--- src/rtl/uart_rx_fifo_if.sv ---
// Receive-buffer bus: uart_rx frame inputs on one side, show-ahead pop port
// and status flags on the other.
interface uart_rx_fifo_if #(
    parameter int DATA_BITS = 8,
    parameter int DEPTH     = 8
);
    localparam int CW = $clog2(DEPTH) + 1;

    logic                 rx_ready;
    logic [DATA_BITS-1:0] rx_data;
    logic                 rx_error;
    logic [DATA_BITS-1:0] dout;
    logic                 dout_err;
    logic                 dout_valid;
    logic                 dout_ready;
    logic [CW-1:0]        count;
    logic                 full;
    logic                 empty;
    logic                 overflow;
    logic                 overflow_clr;

    // master: the uart_rx + consumer side; slave: the FIFO itself
    modport master (
        output rx_ready, rx_data, rx_error, dout_ready, overflow_clr,
        input  dout, dout_err, dout_valid, count, full, empty, overflow
    );

    modport slave (
        input  rx_ready, rx_data, rx_error, dout_ready, overflow_clr,
        output dout, dout_err, dout_valid, count, full, empty, overflow
    );
endinterface

--- src/rtl/uart_rx_fifo.sv ---
// Receive FIFO behind uart_rx: pushes {error, data} on each rising edge of
// rx_ready and exposes the head entry on a show-ahead valid/ready port.
module uart_rx_fifo #(
    parameter int DATA_BITS = 8,
    parameter int DEPTH     = 8,
    parameter int DROP_ERR  = 0
) (
    input logic            clk,
    input logic            rst_n,
    uart_rx_fifo_if.slave  bus
);
    localparam int   AW          = $clog2(DEPTH);
    localparam int   CW          = AW + 1;
    localparam logic DROP_ERR_EN = (DROP_ERR != 0);

    typedef struct packed {
        logic                 err;
        logic [DATA_BITS-1:0] data;
    } entry_t;

    entry_t          mem_q [DEPTH];
    logic [AW-1:0]   wr_ptr_q, wr_ptr_d;
    logic [AW-1:0]   rd_ptr_q, rd_ptr_d;
    logic [CW-1:0]   count_q, count_d;
    logic            overflow_q, overflow_d;
    logic            rx_ready_q, rx_ready_d;

    logic            frame_done, push_req, push, pop, drop;
    logic            full, empty;
    entry_t          head;

    // NOTE: every signal gets a default at the top of always_comb so no path
    // leaves it unassigned and no latch is inferred.
    always_comb begin
        full       = (count_q == CW'(DEPTH));
        empty      = (count_q == '0);
        rx_ready_d = bus.rx_ready;
        frame_done = bus.rx_ready & ~rx_ready_q;
        push_req   = frame_done & ~(DROP_ERR_EN & bus.rx_error);
        pop        = ~empty & bus.dout_ready;
        // A pop in the same cycle frees the slot a full FIFO would otherwise lack
        push       = push_req & (~full | pop);
        drop       = push_req & full & ~pop;

        wr_ptr_d   = wr_ptr_q;
        rd_ptr_d   = rd_ptr_q;
        count_d    = count_q;
        overflow_d = overflow_q;

        if (push) wr_ptr_d = wr_ptr_q + AW'(1);
        if (pop)  rd_ptr_d = rd_ptr_q + AW'(1);

        case ({push, pop})
            2'b10:   count_d = count_q + CW'(1);
            2'b01:   count_d = count_q - CW'(1);
            default: count_d = count_q;
        endcase

        // A fresh drop outranks a clear arriving in the same cycle
        if (drop)                  overflow_d = 1'b1;
        else if (bus.overflow_clr) overflow_d = 1'b0;
    end

    // NOTE: sequential state uses non-blocking assignments so every flop
    // samples the pre-edge values regardless of statement order.
    always_ff @(posedge clk or negedge rst_n) begin
        if (!rst_n) begin
            wr_ptr_q   <= '0;
            rd_ptr_q   <= '0;
            count_q    <= '0;
            overflow_q <= 1'b0;
            rx_ready_q <= 1'b1;
        end else begin
            wr_ptr_q   <= wr_ptr_d;
            rd_ptr_q   <= rd_ptr_d;
            count_q    <= count_d;
            overflow_q <= overflow_d;
            rx_ready_q <= rx_ready_d;
        end
    end

    // NOTE: the storage array has no reset; stale contents are unreachable
    // because the pointers and count restart at zero.
    always_ff @(posedge clk) begin
        if (push) mem_q[wr_ptr_q] <= '{err: bus.rx_error, data: bus.rx_data};
    end

    assign head           = mem_q[rd_ptr_q];
    // Gated with empty so the port reads zero out of reset, not stale storage
    assign bus.dout       = empty ? '0 : head.data;
    assign bus.dout_err   = empty ? 1'b0 : head.err;
    assign bus.dout_valid = ~empty;
    assign bus.count      = count_q;
    assign bus.full       = full;
    assign bus.empty      = empty;
    assign bus.overflow   = overflow_q;
endmodule

--- src/flat_wrapper.sv ---
// flat-port wrapper written by rule: the top's interface ports become plain ports
module uart_rx_fifo_flat 
#(
    parameter int DATA_BITS = 8,
    parameter int DEPTH     = 8,
    parameter int DROP_ERR  = 0
)
  (clk, rst_n, bus_rx_ready, bus_rx_data, bus_rx_error, bus_dout_ready, bus_overflow_clr, bus_dout, bus_dout_err, bus_dout_valid, bus_count, bus_full, bus_empty, bus_overflow);
  uart_rx_fifo_if #(.DATA_BITS(DATA_BITS), .DEPTH(DEPTH)) bus_i ();
  input logic clk;
  input logic rst_n;
  input wire logic [$bits(bus_i.rx_ready)-1:0] bus_rx_ready;
  input wire logic [$bits(bus_i.rx_data)-1:0] bus_rx_data;
  input wire logic [$bits(bus_i.rx_error)-1:0] bus_rx_error;
  input wire logic [$bits(bus_i.dout_ready)-1:0] bus_dout_ready;
  input wire logic [$bits(bus_i.overflow_clr)-1:0] bus_overflow_clr;
  output wire logic [$bits(bus_i.dout)-1:0] bus_dout;
  output wire logic [$bits(bus_i.dout_err)-1:0] bus_dout_err;
  output wire logic [$bits(bus_i.dout_valid)-1:0] bus_dout_valid;
  output wire logic [$bits(bus_i.count)-1:0] bus_count;
  output wire logic [$bits(bus_i.full)-1:0] bus_full;
  output wire logic [$bits(bus_i.empty)-1:0] bus_empty;
  output wire logic [$bits(bus_i.overflow)-1:0] bus_overflow;
  assign bus_i.rx_ready = bus_rx_ready;
  assign bus_i.rx_data = bus_rx_data;
  assign bus_i.rx_error = bus_rx_error;
  assign bus_i.dout_ready = bus_dout_ready;
  assign bus_i.overflow_clr = bus_overflow_clr;
  assign bus_dout = bus_i.dout;
  assign bus_dout_err = bus_i.dout_err;
  assign bus_dout_valid = bus_i.dout_valid;
  assign bus_count = bus_i.count;
  assign bus_full = bus_i.full;
  assign bus_empty = bus_i.empty;
  assign bus_overflow = bus_i.overflow;
  uart_rx_fifo #(.DATA_BITS(DATA_BITS), .DEPTH(DEPTH), .DROP_ERR(DROP_ERR)) u_core (.clk(clk), .rst_n(rst_n), .bus(bus_i));
endmodule
--- config.mk ---
export PLATFORM = asap7
export DESIGN_NAME = uart_rx_fifo_flat
export DESIGN_NICKNAME = d
export VERILOG_FILES = /design/src/rtl/uart_rx_fifo_if.sv /design/src/rtl/uart_rx_fifo.sv /design/src/flat_wrapper.sv
export SDC_FILE = /design/constraint.sdc
export NUM_CORES = 1
export LEC_CHECK = 0
export BUFFER_PORTS_ARGS = -buffer_cell BUFx4_ASAP7_75t_R
export CORE_ASPECT_RATIO = 1.1
export CORE_MARGIN = 1
export CORE_UTILIZATION = 62
export CORNER = BC
export CTS_BUF_LIST = BUFx8_ASAP7_75t_R
export DETAILED_ROUTE_END_ITERATION = 6
export PLACE_DENSITY = 0.9
export SLEW_MARGIN = 20
export SYNTH_ARGS = -nofsm -noshare
export SYNTH_HDL_FRONTEND = slang
export SYNTH_SLANG_ARGS = --single-unit
--- constraint.sdc ---
# times in ps, capacitances in fF
create_clock -name clk -period 260 [get_ports clk]
set_input_delay 39 -clock clk [delete_from_list [all_inputs] [get_ports clk]]
set_output_delay 39 -clock clk [all_outputs]
set_load 1 [all_outputs]
==> results.cfg, run 1 <==
[global_routing]
grt_max_degree = 72
grt_pass1_vias = 4113
track_usage_pct = 10.87
overflow = 0
grt_pass1_wl_mm = 1.984

[drt]
drt-total-wl_mm = 1.265
drc = 0
first_iter_violations = 154
dr.pass1.iters = 4
wl_per_cell_um = 2.087
ant_nets = 0
viasPerCell = 7.413
vias = 4492

[sta]
fmax_mhz = 3826
worst_pin_slew_ps = 79.63
final_period_minus_worst_setup_slack_ps = 261.4
rsz0062_at_grt = yes
layout_setup_ws_ps = -1.384
skew_ps = 2.302
slew_violations = 0
finalSetupViolCount = 2
tns_ps = -2.066
finalHoldViolCount = 0
post-route-period-util_pct = 100.5
timing.slew.headroom_pct = 75.11

[power_and_ir_drop]
ir_worst_vdd_v = 0.01201
power_leakage_nw = 41.33
powerDensity_nw_per_um2 = 42680
finalPower_mw = 2.915

[yosys]
seq_area_frac_synth_pct = 41.88
yosys.cell_types.count = 32
syn_area_um2 = 60.99
yosys.area.top_type = DFFHQNx1
synth_area_leaders = DFFHQNx1 34%, AND3x1 9.3%, AO21x1 8.2%
synthCells = 491
synth_top_area_share_pct = 34.43
synth_area_per_cell_um2 = 0.1242
yosys_warnings = 1
ys_seq_elements = 84

[cells_and_area]
final_nets = 540
final_common_cell = INVx1
register_area_um2 = 25.54
fillCellCount = 461
area_delta_synth_final_pct = 11.98
layout_common_cells = 77 x INVx1, 72 x DFFHQNx1, 65 x AND3x1, 57 x AO21x1, 55 x NAND2x1
drive_gt1_share_pct = 27.36
diodes = 0
multi_input_area_um2 = 29.26
utilization_pct = 70.84

[setup_path]
cp_num_buf_inv = 2
cp_top_family = flip-flops
startpoint_type = register
worst_setup_path_end_kind = primary output
r2r-start = u_core.bus.count[0]
worstPathArrival_ps = 222
crit_slowest_cell = DFFASRHQNx1
cp_cell_sequence = BUFx24 > NAND2x1 > OA211x2 > OR3x1 > AND3x1 > BUFx4
path_class = register to primary output
cpPeakStageDelay_ps = 53
startpoint = u_core.rd_ptr_q[0]
critPathRequiredTime_ps = 221
critPathMaxFanout = 36

[clock_tree]
clk_latency_ps = 41
cts_tree = built
clk_pin_slew_worst_paths_ps = 13
cts_buffers = 9
htreeDepth = 3
cts_buffer_depth = 2
cts-root-buf = BUFx8
clkSinkCount = 84

[floorplan]
num_rows = 38
dieArea_um2 = 142.1
ios = 31
start_util_pct = 63.26
core-area_um2 = 96.40
die_y_um = 12.40
die_w_um = 11.46

[worst_hold_path]
worstHoldPathType = primary input to register
hp-start = bus_rx_ready

[placement]
dp_hpwl_um = 846.7
place.gp.congestion = 0.5783
io_buffers = 30

[outcome]
violations = negative setup slack
status = complete, but fails checks

[flow_run]
maxCapViolations = 0
sequential cells by signal, indices dropped and copies added (netlist names):
name,count
u_core.wr_ptr_q,3
u_core.mem_q,72
u_core.bus.overflow,1
u_core.rx_ready_q,1
u_core.rd_ptr_q,3
u_core.bus.count,4
routing by layer:
metal	GRT usage [%]	up-vias	routed length, µm
M3	23.67	358	654
M6	0	0	0
M1	-	1688	-
M4	2.634	28	157
M7	0	-	0
M2	23.98	2418	433
M5	2.460	0	20
final cells by class:
class                      instances  area share, %
clock inverter                     6         0.7045
clock buffer                      10          2.562
timing repair buffer              42          7.387
inverter                          78          5.081
multi-input combinational        298          42.85
tie                               12         0.7686
sequential                        84          37.40
tap                               76          3.245
cell usage after synthesis:
cell and number:
AO22x2 1, TIEHIx1 1, INVx1 77, BUFx2 14, DFFHQNx1 72, XNOR2x1 1, AOI211x1 1, BUFx6f 5
OR3x1 20, OR2x2 2, OR3x2 1, AND2x2 5, NAND3x1 2, NAND2x1 57, NOR2x1 5, NAND2x2 4
OAI21x1 1, AOI21x1 1, DFFASRHQNx1 12, OA21x2 22, AND3x1 65, AO21x1 57, OA211x2 42, INVx4 1
OR5x1 1, AO211x2 2, AND4x1 1, BUFx3 8, BUFx4f 3, FAx1 1, XNOR2x2 5, AO32x1 1
stage by stage:
stage | cell area [µm²] | hold slack (ps) | instances | worst slack (ps)
6_report | 68.29 | 3.013 | 606 | -1.384
5_1_grt | 68.29 | 1.773 | 606 | -5.145
2_1_floorplan | 61.47 | 13.21 | 502 | 51.66
3_3_place_gp | 64.91 | 44.58 | 585 | 49.24
3_5_place_dp | 64.91 | 44.64 | 585 | 45.79
4_1_cts | 67.21 | 2.616 | 602 | 1.837
power by group:
part           internal [mW]  leakage (nW)  switching (mW)  total, mW
clock                  0.187          1.86           0.186      0.373
sequential             0.922          12.5           0.172       1.09
combinational          0.796          27.0           0.651       1.45
total                   1.91          41.3            1.01       2.91
path summary, 6_finish.rpt:
path                            slack (ps)                  end  depth (start not counted)
worst max-delay path                    -1          bus_dout[4]                          6
worst min-delay path                     3    u_core.rx_ready_q                          1
worst max register to register          43  u_core.bus.count[1]                          6
worst min register to register          45   u_core.mem_q[7][3]                          2
max in group asynchronous              229    u_core.rx_ready_q                          2
min in group asynchronous                9  u_core.bus.overflow                          2
cells by family (layout without fill, tap and decap cells):
kind of cell             count (synthesis)  in the layout  share of synthesized area (%)
XOR/XNOR                                 6              6                          1.602
AO/OA/AOI/OAI                          128            128                          21.75
adder cells (fa/ha/maj)                  1              1                         0.3347
AND/OR/NAND/NOR                        163            163                          24.10
buffers and inverters                  108            136                          10.26
other                                    1             12                        0.07172
flip-flops                              84             84                          41.88
timing repair:
item / in CTS / in global routing
gates resized for setup: 0 / 7
endpoints found under the hold margin: 11 / 0
hold buffers: 1 / 0
setup buffers: 0 / 1
setup endpoints to repair: 0 / 9
No activity file was read; power rests on OpenSTA's default activity.
==> run 2: changes to the inputs <==
- ABC_AREA: default -> 1
- CORE_UTILIZATION: 62 -> 41
- CTS_CLUSTER_SIZE: default -> 40
- PLACE_DENSITY: 0.9 -> 0.67
==> run 2 against run 1 <==
The run now ends clean. Largest power group unchanged. Highest routed layer unchanged. Area after synthesis rose by 7.6%. Sequential share of layout area fell by 3.1 points. Count of clock-buffer cells in the layout did not move.
==> results.cfg, run 2 <==
[power_and_ir_drop]
ir_worst_vdd_v = 0.007926
powerDensity_nw_per_um2 = 40940
p_clk_share_pct = 11.9
switching_share_pct = 38.90
p_int_mw = 1.860
seqPwrFrac_pct = 34.8
p_switching_mw = 1.185
pwr-share-comb_pct = 53.3
finalPower_mw = 3.045
power_leakage_nw = 38.59

[floorplan]
ios = 31
die_y_um = 15.27
die_w_um = 14.06
start_util_pct = 42.22
num_rows = 48
dieArea_um2 = 214.6
core-area_um2 = 155.4

[setup_path]
crit_slowest_cell = DFFASRHQNx1
crit_top_cell = NOR2x1
path_class = register to primary output
cp_top_family = buffers and inverters
r2r-end = u_core.mem_q[0][0]
cp_cell_sequence = BUFx6f > NOR2x1 > BUFx3 > AO221x1 > OAI21x1 > NOR2x1 > BUFx4
critPathMaxFanout = 15
startpoint = u_core.rd_ptr_q[1]
worst_setup_path_end_kind = primary output
r2r-start = u_core.bus.count[2]
cp_num_buf_inv = 3
r2r_slack_ps = 29
startpoint_type = register
worstPathArrival_ps = 208
cpPeakStageDelay_ps = 42
critPathRequiredTime_ps = 221
reg2reg_depth = 7

[global_routing]
grt_pass1_vias = 4067
grt_pass1_wl_mm = 2.017
track_usage_pct = 7.676
grt_max_degree = 21
overflow = 0

[yosys]
synth_area_leaders = DFFHQNx1 32%, NOR2x1 16%, AOI21x1 9.4%
yosys.area.top_type = DFFHQNx1
ys_seq_elements = 84
syn_area_um2 = 65.60
synth_most_common_cell = NOR2x1
synthFlopType = DFFHQNx1
synth_area_per_cell_um2 = 0.1238
yosys.cell_types.count = 30
yosys_warnings = 1
synth_async_sr_flop_share_pct = 14.29
synth_top_area_share_pct = 32.01
synthCells = 530
seq_area_frac_synth_pct = 38.94
synth_top_cells_by_count = 122 x NOR2x1, 84 x INVx1, 72 x DFFHQNx1, 53 x AOI21x1, 36 x AO21x1

[sta]
timing.slew.headroom_pct = 72.11
worst_pin_slew_ps = 89.24
slew_violations = 0
fmax_mhz = 4044
post-route-period-util_pct = 95.10
rsz0062_at_grt = no
finalHoldViolCount = 0
final_period_minus_worst_setup_slack_ps = 247.3
finalSetupViolCount = 0
skew_ps = 2.377
tns_ps = 0

[placement]
dp_hpwl_um = 941.3
io_buffers = 30
place.gp.congestion = 0.5341
dpl.cell_count = 650

[clock_tree]
clkSinkCount = 84
cts_buffers = 9
cts-root-buf = BUFx8
cts_buffer_depth = 2
clk_latency_ps = 41
cts_tree = built
htreeDepth = 3
clk_pin_slew_worst_paths_ps = 14

[cells_and_area]
fillCellCount = 806
largest_register_ffs = 72
multi_input_area_um2 = 33.87
drive_gt1_share_pct = 21.84
final_nets = 596
final_common_cell = NOR2x1
layout_common_cells = 121 x NOR2x1, 83 x INVx1, 72 x DFFHQNx1, 53 x AOI21x1, 36 x AO21x1
area_delta_synth_final_pct = 13.38
regMostFlops = u_core.mem_q
final_cells = 682
register_area_um2 = 25.54
diodes = 0

[drt]
drt-total-wl_mm = 1.314
wl_per_cell_um = 1.927
viasPerCell = 6.340
ant_nets = 0
dr.pass1.iters = 3
drc = 0
first_iter_violations = 129
vias = 4324

[worst_hold_path]
worstHoldPathType = primary input to async pin

[flow_run]
maxCapViolations = 0

[outcome]
status = completed
-- run 2: changes by cell type after synthesis, moves of 6 or more --
cell	before	now
NOR2x1	5	122
AND3x1	65	9
AOI21x1	1	53
OA211x2	42	0
NAND2x1	57	27
AO21x1	57	36
OR3x1	20	1
OAI21x1	1	13
OA21x2	22	32
AO221x1	0	8
INVx1	77	84
BUFx2	14	20
XOR2x2	0	6
-- run 2: final cells by class --
cell class,count,share of cell area [%]
multi-input cells,330,45.54
flip-flops and latches,84,34.35
repair buffers,58,7.606
inverters,86,5.175
well taps,96,3.764
clock buffers,10,2.352
tie cells,12,0.7057
clock inverters,6,0.5097
-- run 2: worst max path at each step --
stage | slack (ps) | end | cells past startpoint
floorplan | 35 | u_core.bus.count[2] | 8
finish | 13 | bus_dout_err | 7
global route | 3 | bus_dout[1] | 7
detailed placement | 25 | u_core.mem_q[3][7] | 6
CTS | 0.03 | bus_dout_err | 7
global placement | 28 | u_core.mem_q[3][7] | 6
-- run 2: routing by layer --
metal  global-route usage, %  up-vias  wire length [µm]
M2                     17.57     2367               535
M5                     2.177        0                34
M1                         -     1756                 -
M4                     2.412       34               107
M6                         0        0                 0
M3                     15.25      167               636
M7                         0        -                 0
-- run 2: what timing repair did --
action,CTS,global route
pin swaps,0,1
hold buffers,1,1
setup buffers,3,10
cloned,0,1
gates resized for setup,1,6
endpoints found under the setup margin,9,8
endpoints found under the hold margin,11,1
-- run 2: cell families after synthesis --
family                     count (synthesis)  share of synthesized area (%)
AOI/OAI and AO/OA                        151                          25.74
xor gates and xnor gates                   6                          1.467
adders and majority gates                  1                         0.3112
buffers and inverters                    116                          9.669
DFF                                       84                          38.94
other                                      1                        0.06668
and+or+nand+nor                          171                          23.81
-- run 2: per-stage QoR --
| stage | hold WS [ps] | setup WS (ps) | utilization (%) | instance area, µm² |
|---|---|---|---|---|
| detailed placement | 44.26 | 24.55 | 45.45 | 70.61 |
| finish | 8.374 | 12.73 | 47.87 | 74.37 |
| floorplan | 13.21 | 34.85 | - | 66.08 |
| global placement | 44.34 | 27.73 | 45.45 | 70.61 |
| CTS | 0.5779 | 0.03378 | 47.07 | 73.13 |
| global route | 8.228 | 3.321 | 47.87 | 74.37 |
-- run 2: worst reg2reg max path, stage delays in order, from the launching register on --
cell and delay, ps:
DFFASRHQNx1 50, NAND2x2 18, BUFx3 17, NOR2x2 9
AOI21x1 43, NAND2x2 45, NAND2x1 24, OA21x2 18
-- run 2: power groups by stage --
stage,clock [mW],sequential (mW),combinational [mW]
after floorplan,0,1.07,1.27
after global placement,0,1.09,1.53
after detailed placement,0,1.09,1.54
after CTS,0.365,1.07,1.56
after global routing,0.380,1.07,1.70
final,0.362,1.06,1.62
